--- src/rtl/reg32_wr_arb.sv ---
// Round-robin write-port arbiter plus zero-fill clear sequencer for the 16 x 32 register bank.
// All bank-facing outputs are registered: one write per cycle, grant latency one edge.
module reg32_wr_arb #(
    parameter int DATA_W = 32,
    parameter int ADDR_W = 4
) (
    input  logic              clk,
    input  logic              reset,
    input  logic              req0,
    input  logic [ADDR_W-1:0] addr0,
    input  logic [DATA_W-1:0] wdata0,
    input  logic              req1,
    input  logic [ADDR_W-1:0] addr1,
    input  logic [DATA_W-1:0] wdata1,
    input  logic              clr,
    output logic              gnt0,
    output logic              gnt1,
    output logic              wr_en,
    output logic [ADDR_W-1:0] wr_addr,
    output logic [DATA_W-1:0] wr_data,
    output logic              busy
);

    typedef enum logic {IDLE, CLEAR} state_t;

    state_t            state_q, state_d;
    logic [ADDR_W-1:0] cnt_q, cnt_d;
    logic              ptr_q, ptr_d;
    logic              gnt0_q, gnt0_d;
    logic              gnt1_q, gnt1_d;
    logic              wr_en_q, wr_en_d;
    logic [ADDR_W-1:0] wr_addr_q, wr_addr_d;
    logic [DATA_W-1:0] wr_data_q, wr_data_d;
    logic              busy_q, busy_d;

    logic elig0, elig1, sel0, sel1;

    // A requester granted this cycle is masked so it cannot write twice while dropping req.
    assign elig0 = req0 & ~gnt0_q;
    assign elig1 = req1 & ~gnt1_q;

    always_comb begin
        state_d   = state_q;
        cnt_d     = cnt_q;
        ptr_d     = ptr_q;
        gnt0_d    = 1'b0;
        gnt1_d    = 1'b0;
        wr_en_d   = 1'b0;
        wr_addr_d = wr_addr_q;
        wr_data_d = wr_data_q;
        busy_d    = 1'b0;
        sel0      = 1'b0;
        sel1      = 1'b0;

        case (state_q)
            IDLE: begin
                if (clr) begin
                    state_d   = CLEAR;
                    wr_en_d   = 1'b1;
                    wr_addr_d = cnt_q;
                    wr_data_d = '0;
                    busy_d    = 1'b1;
                    cnt_d     = cnt_q + 1'b1;
                end else begin
                    // ptr_q == 0 means requester 0 wins a tie.
                    sel0 = elig0 & (~elig1 | ~ptr_q);
                    sel1 = elig1 & ~sel0;
                    if (sel0) begin
                        gnt0_d    = 1'b1;
                        wr_en_d   = 1'b1;
                        wr_addr_d = addr0;
                        wr_data_d = wdata0;
                        ptr_d     = 1'b1;
                    end else if (sel1) begin
                        gnt1_d    = 1'b1;
                        wr_en_d   = 1'b1;
                        wr_addr_d = addr1;
                        wr_data_d = wdata1;
                        ptr_d     = 1'b0;
                    end
                end
            end
            CLEAR: begin
                // Counter wraps to zero once the last location is issued; that ends the sweep.
                if (cnt_q == '0) begin
                    state_d = IDLE;
                end else begin
                    wr_en_d   = 1'b1;
                    wr_addr_d = cnt_q;
                    wr_data_d = '0;
                    busy_d    = 1'b1;
                    cnt_d     = cnt_q + 1'b1;
                end
            end
            default: state_d = IDLE;
        endcase
    end

    always_ff @(posedge clk or posedge reset) begin
        if (reset) begin
            state_q   <= IDLE;
            cnt_q     <= '0;
            ptr_q     <= 1'b0;
            gnt0_q    <= 1'b0;
            gnt1_q    <= 1'b0;
            wr_en_q   <= 1'b0;
            wr_addr_q <= '0;
            wr_data_q <= '0;
            busy_q    <= 1'b0;
        end else begin
            state_q   <= state_d;
            cnt_q     <= cnt_d;
            ptr_q     <= ptr_d;
            gnt0_q    <= gnt0_d;
            gnt1_q    <= gnt1_d;
            wr_en_q   <= wr_en_d;
            wr_addr_q <= wr_addr_d;
            wr_data_q <= wr_data_d;
            busy_q    <= busy_d;
        end
    end

    assign gnt0    = gnt0_q;
    assign gnt1    = gnt1_q;
    assign wr_en   = wr_en_q;
    assign wr_addr = wr_addr_q;
    assign wr_data = wr_data_q;
    assign busy    = busy_q;

endmodule

--- config.mk ---
export PLATFORM = ihp-sg13g2
export DESIGN_NAME = reg32_wr_arb
export DESIGN_NICKNAME = d
export VERILOG_FILES = /design/src/rtl/reg32_wr_arb.sv
export SDC_FILE = /design/constraint.sdc
export NUM_CORES = 1
export LEC_CHECK = 0
export BUFFER_PORTS_ARGS = -buffer_cell sg13g2_buf_4
export CAP_MARGIN = 20
export CORE_MARGIN = 20
export CORE_UTILIZATION = 40
export DETAILED_ROUTE_END_ITERATION = 10
export PLACE_DENSITY_LB_ADDON = 0.15
export SKIP_LAST_GASP = 1
export SYNTH_ARGS = -nofsm -noshare
export SYNTH_HDL_FRONTEND = slang
export SYNTH_SLANG_ARGS = --single-unit
export TNS_END_PERCENT = 1
--- constraint.sdc ---
create_clock -name clk -period 1.53 [get_ports clk]
set_clock_uncertainty 0.15 [all_clocks]
set_input_delay 0.0765 -clock clk [delete_from_list [all_inputs] [get_ports clk]]
set_output_delay 0.0765 -clock clk [all_outputs]
set_load 0.01 [all_outputs]
==> results of run 1 <==
==> power breakdown <==
part / internal, uW / switching, uW
sequential: 1940 / 111
combinational: 697 / 448
clock: 222 / 261
total: 2860 / 820
==> cell usage in the layout, fill, tap and decap left out, types with 3 or more instances in the layout <==
master	netlist	routed
a21o_1	33	33
buf_4	1	127
nand2b_1	6	6
a221oi_1	4	4
mux2_1	30	30
buf_2	6	5
and2_1	6	6
xnor2_1	3	3
dfrbpq_1	45	45
inv_1	34	37
dlygate4sd3_1	0	69
a21oi_1	39	39
mux2_2	3	3
buf_1	5	24
nand3_1	3	3
==> worst reg2reg max path, stage by stage (launching register included) <==
cell	delay [ns]
dfrbpq_1	0.19
nand3b_1	0.20
nand2_2	0.15
buf_8	0.12
buf_1	0.14
mux2_1	0.19
a21o_1	0.12
==> synth_stat cells <==
| library cell | n |
|---|---|
| buf_4 | 1 |
| or2_1 | 1 |
| nand3b_1 | 1 |
| nand4_1 | 1 |
| nand2_2 | 1 |
| or4_1 | 1 |
| buf_2 | 6 |
| buf_1 | 5 |
| o21ai_1 | 1 |
| mux2_1 | 30 |
| a21oi_2 | 1 |
| dlygate4sd2_1 | 1 |
| dfrbpq_1 | 45 |
| a21oi_1 | 39 |
| nand2_1 | 1 |
| nand3_1 | 3 |
| buf_8 | 3 |
| nor2b_1 | 1 |
| mux2_2 | 3 |
| a21o_1 | 33 |
| a221oi_1 | 4 |
| nand2b_1 | 6 |
| inv_1 | 34 |
| nor2b_2 | 1 |
| and3_1 | 1 |
| xnor2_1 | 3 |
| and2_1 | 6 |
| nor2_1 | 1 |
==> layout make-up <==
| cell class | count | share of cell area [%] |
|---|---|---|
| Timing Repair Buffer | 217 | 41.9 |
| Sequential cell | 45 | 29.9 |
| Multi-Input combinational cell | 139 | 23.7 |
| Inverter | 34 | 2.51 |
| Clock buffer | 9 | 1.77 |
| Clock inverter | 3 | 0.222 |
==> flip-flops by register name, indices dropped and copies added (netlist names) <==
register  flops
busy          1
cnt_q         4
gnt0          1
gnt1          1
ptr_q         1
wr_addr       4
wr_data      32
wr_en         1
==> stage by stage <==
step | setup slack [ns] | instances | hold WS (ns) | utilization (%)
after global routing | 0.00288 | 447 | 0.00131 | 72.3
after CTS | 0.0497 | 437 | 0.000364 | 70.7
after detailed placement | 0.138 | 366 | 0.134 | 59.8
after global placement | 0.217 | 366 | 0.128 | 59.8
after floorplan | 0.310 | 234 | 0.0498 | -
final | 0.0637 | 447 | 0.0125 | 72.3
==> cells by family (layout without fill, tap and decap cells) <==
kind of cell,count (synthesis),in the layout
and+or+nand+nor,25,25
muxes,33,33
AOI/OAI and AO/OA,78,78
xor gates and xnor gates,3,3
buffers and inverters,50,263
DFF,45,45
==> what timing repair did <==
item	in CTS	in global routing
setup endpoints to repair	0	7
gates resized for setup	0	1
hold buffers	59	10
hold endpoints to repair	32	6
==> worst paths after layout <==
kind / startpoint / endpoint / slack (ns) / depth (start not counted)
setup / recovery: req1 / wr_data[27] / 0.06 / 8
hold / removal: wdata1[19] / wr_data[19] / 0.01 / 3
max in group asynchronous: reset / wr_data[27] / 0.77 / 4
setup reg to reg: gnt1 / wr_data[27] / 0.16 / 6
min in group asynchronous: reset / gnt0 / 0.02 / 2
hold reg to reg: wr_addr[3] / wr_addr[3] / 0.15 / 2
==> metal layers <==
metal / vias to the layer above / routed length (microns)
Metal5: - / 0
Metal4: 0 / 137
Metal3: 38 / 4530
Metal2: 1008 / 7390
Metal1: 1262 / -
==> flow_summary.ini, run 1 <==
[synth]
yosys.area_share.simple_pct = 5.62
synth.largest_area_cell = dfrbpq_1
ys_seq_area_share_pct = 51.0
syn_area_sq_um = 4330
ys_warn_count = 1
synth_cell_types = 28
synth_compound_gate_area_share_pct = 19.8
synth-xor-area-share_pct = 1.01
synth_area_leaders = dfrbpq_1 51%, mux2_1 13%, a21o_1 9.7%
synth_comb_area_leader = compound AO/OA/AOI/OAI gates
syn_area_per_cell_sq_um = 18.5
ys_ff_latch = 45
synth_nets = 311
netlist.area_leader.share_pct = 51.0
synthMuxAreaShare_pct = 14.0
syn_inst = 234

[sta]
final-hold-violation-count = 0
slew_violations = 0
fin_crit_sh_pct = 95.8
setup_viol = 0
drv_fanout = 0
maxSlewHeadroom_pct = 90.5
finalSetupTns_ns = 0
tightest_slew_ns = 0.239
max_freq_mhz = 682
rsz0062_at_grt = no
fin_crit_ns = 1.47

[floorplanning]
die_h_microns = 144
num_io_pins = 117
rows = 26
core_sq_um = 10200
initial_core_util_pct = 42.5
fp.dieW_microns = 144
taps = 0
die_area_sq_um = 20700

[pwr]
vdd_drop_max_v = 0.00631
p_total_uw = 3680
p_leak_uw = 0.251
cellPowerDensity_nw_per_um2 = 500

[routing]
avgViaCountPerCell = 5.16
routedWlPerCell_microns = 27.0
drc = 0
via_count = 2308
antenna_left = 0
drtIter0Drc = 116
first_pass_iters = 4
wl_microns = 12100

[critical_path]
worstPathCellList = dlygate4sd3_1 -> buf_4 -> nand3b_1 -> nand2_2 -> buf_8 -> buf_1 -> mux2_1 -> a21o_1
crit_type = in -> reg
crit_slowest_cell = dlygate4sd3_1
cp-end-kind = register
critical_path.top_delay_family = buffers and inverters
critPathMaxFanout = 7
cpPeakStageDelay_ns = 0.37
critPathLaunchType = input pin
path_buf_inv = 4
cp.arrival_ns = 1.43
crit_required_ns = 1.49

[hold_path]
hold_path.class = in -> reg

[outcome]
status = finished, final reports clean

[global_routing]
grt_max_degree = 9
metal2_usage_pct = 22.5
first_global_vias = 2581
grt_pass1_wl_microns = 17900
grt_use_metal3_pct = 10.9
grtUsageTotal_pct = 7.99
antenna_found_initial = 0
grt-ovfl-total = 0
busiest_layer = Metal2
use_metal4_pct = 0

[finish]
ff_latch_area_sq_um = 2200
nets = 523
final_area_sq_um = 7360
syn_to_final_growth_pct = 70.3
multi_input_area_sq_um = 1750
fillers = 460
diodes = 0
drive_gt1_share_pct = 31.1

[cts]
cts_setup_buffers = 0
cts_root_buf = buf_4
cts_tree = done
clk_path_buf_depth = 2
cts_buffers = 9
clock-sinks = 45
clkLatencyLatePin_ns = 0.23
path_clk_slew_ns = 0.05
htree_levels = 3

[placement]
dpl_cell_area_sq_um = 6090
gp_congestion = 0.547
hpwl_microns = 8670
io_buffers = 116

[flow_run]
cap_viol_max_count = 0
(Power assumes the default switching activity.)
==> run 2: changes to the inputs <==
SETUP_SLACK_MARGIN = 0.15   (was default)
==> run 2 against run 1 <==
Net effect:
- utilization increased by 0.23 points
- die area unchanged
- global-route usage decreased by 0.090 points
- total power increased by 0.48%
- non-clock buffer count increased by 3
- worst setup slack improved by 0.17 ns
- sequential power about the same
- combinational power about the same
- hold slack got worse by 0.0051 ns
==> flow_summary.ini, run 2 (synthesis results as in run 1) <==
[outcome]
status = finished, final reports clean

[pwr]
p_leak_uw = 0.249
vdd_drop_max_v = 0.00630
cellPowerDensity_nw_per_um2 = 500
p_total_uw = 3700

[cts]
path_clk_slew_ns = 0.04
cts_buffers = 9
cts_tree = done
cts_root_buf = buf_4
htree_levels = 3
clock-sinks = 45
clk_path_buf_depth = 2
clkLatencyLatePin_ns = 0.23

[routing]
routedWlPerCell_microns = 26.6
drtIter0Drc = 108
via_count = 2339
first_pass_iters = 4
drc = 0
wl_microns = 12000
antenna_left = 0
avgViaCountPerCell = 5.20

[finish]
layout_common_cells = 127 x buf_4, 67 x dlygate4sd3_1, 45 x dfrbpq_1
syn_to_final_growth_pct = 70.8
diodes = 0
final_common_cell = buf_4
ff_latch_area_sq_um = 2200
drive_gt1_share_pct = 31.6
fillers = 457
nets = 526
largest_reg_flops = 32
multi_input_area_sq_um = 1750

[sta]
finalWorstSetupSlack_ns = 0.231
fin_crit_ns = 1.30
setup_viol = 0
drv_fanout = 0
rsz0062_at_grt = yes
maxSlewHeadroom_pct = 90.4
max_freq_mhz = 770
final-hold-violation-count = 0
slew_violations = 0
fin_crit_sh_pct = 84.9
finalSetupTns_ns = 0
tightest_slew_ns = 0.239

[floorplanning]
fp.dieW_microns = 144
core_sq_um = 10200
num_io_pins = 117
taps = 0
initial_core_util_pct = 42.5
rows = 26
die_h_microns = 144
die_area_sq_um = 20700

[critical_path]
path_buf_inv = 4
crit_top_cell = buf_1
crit_required_ns = 1.49
worstPathCellList = buf_4 -> dlygate4sd3_1 -> nand2b_1 -> nand3_1 -> buf_1 -> buf_1 -> a21oi_1 -> a21o_1
cp-end-kind = register
crit_type = in -> reg
cp.arrival_ns = 1.26
cpPeakStageDelay_ns = 0.36
crit_slowest_cell = dlygate4sd3_1
critPathMaxFanout = 8
critPathLaunchType = input pin
critical_path.top_delay_family = buffers and inverters

[placement]
io_buffers = 116
gp_congestion = 0.547
hpwl_microns = 8670
dp_slack_ns = 0.138

[global_routing]
grt-ovfl-total = 0
antenna_found_initial = 0
first_global_vias = 2578
grt_pass1_wl_microns = 17800
grtUsageTotal_pct = 7.90
grt_max_degree = 9

[flow_run]
cap_viol_max_count = 0

[hold_path]
hold_path.class = in -> reg
-- run 2: cell type report --
| class | instances | area share (%) |
|---|---|---|
| clock buffers | 9 | 1.77 |
| inverters | 34 | 2.50 |
| repair buffers | 220 | 42.0 |
| flip-flops and latches | 45 | 29.8 |
| clock inverters | 3 | 0.221 |
| multi-input cells | 139 | 23.6 |
-- run 2: metal layers --
layer	routed length, microns	track usage [%]
Metal3	4550	10.9
Metal2	7130	22.0
Metal4	288	0
Metal5	0	0
-- run 2: power breakdown --
group / internal (uW) / switching, uW / total [uW]
Sequential: 1940 / 111 / 2050
Combinational: 712 / 451 / 1160
Clock: 222 / 260 / 483
-- run 2: timing repair --
action                                  in CTS  in global routing
endpoints found under the hold margin       32                  6
endpoints found under the setup margin       8                 19
setup buffers                                0                  5
gates cloned                                 0                  0
gates resized for setup                      1                  2
hold buffers                                57                 10
-- run 2: through the flow --
stage	instance area (sq um)	instances	hold WS (ns)	util (%)
after detailed placement	6090	366	0.134	59.8
after floorplan	4330	234	0.0498	-
after global routing	7390	450	0.000972	72.5
after CTS	7170	435	-0.00392	70.4
after global placement	6090	366	0.128	59.8
final	7390	450	0.00739	72.5
-- run 2: worst min-delay path: stages --
cell,delay (ns)
buf_4,0.06
mux2_1,0.08
a21o_1,0.10
-- run 2: final timing paths --
path / start / endpoint / slack (ns) / cells after the start
max in group asynchronous: reset / wr_data[27] / 0.77 / 4
min reg2reg: cnt_q[3] / cnt_q[3] / 0.15 / 1
min in group asynchronous: reset / gnt0 / 0.02 / 2
max: req1 / wr_data[17] / 0.23 / 8
max reg2reg: gnt1 / wr_data[17] / 0.24 / 6
min: wdata1[27] / wr_data[27] / 0.007 / 3
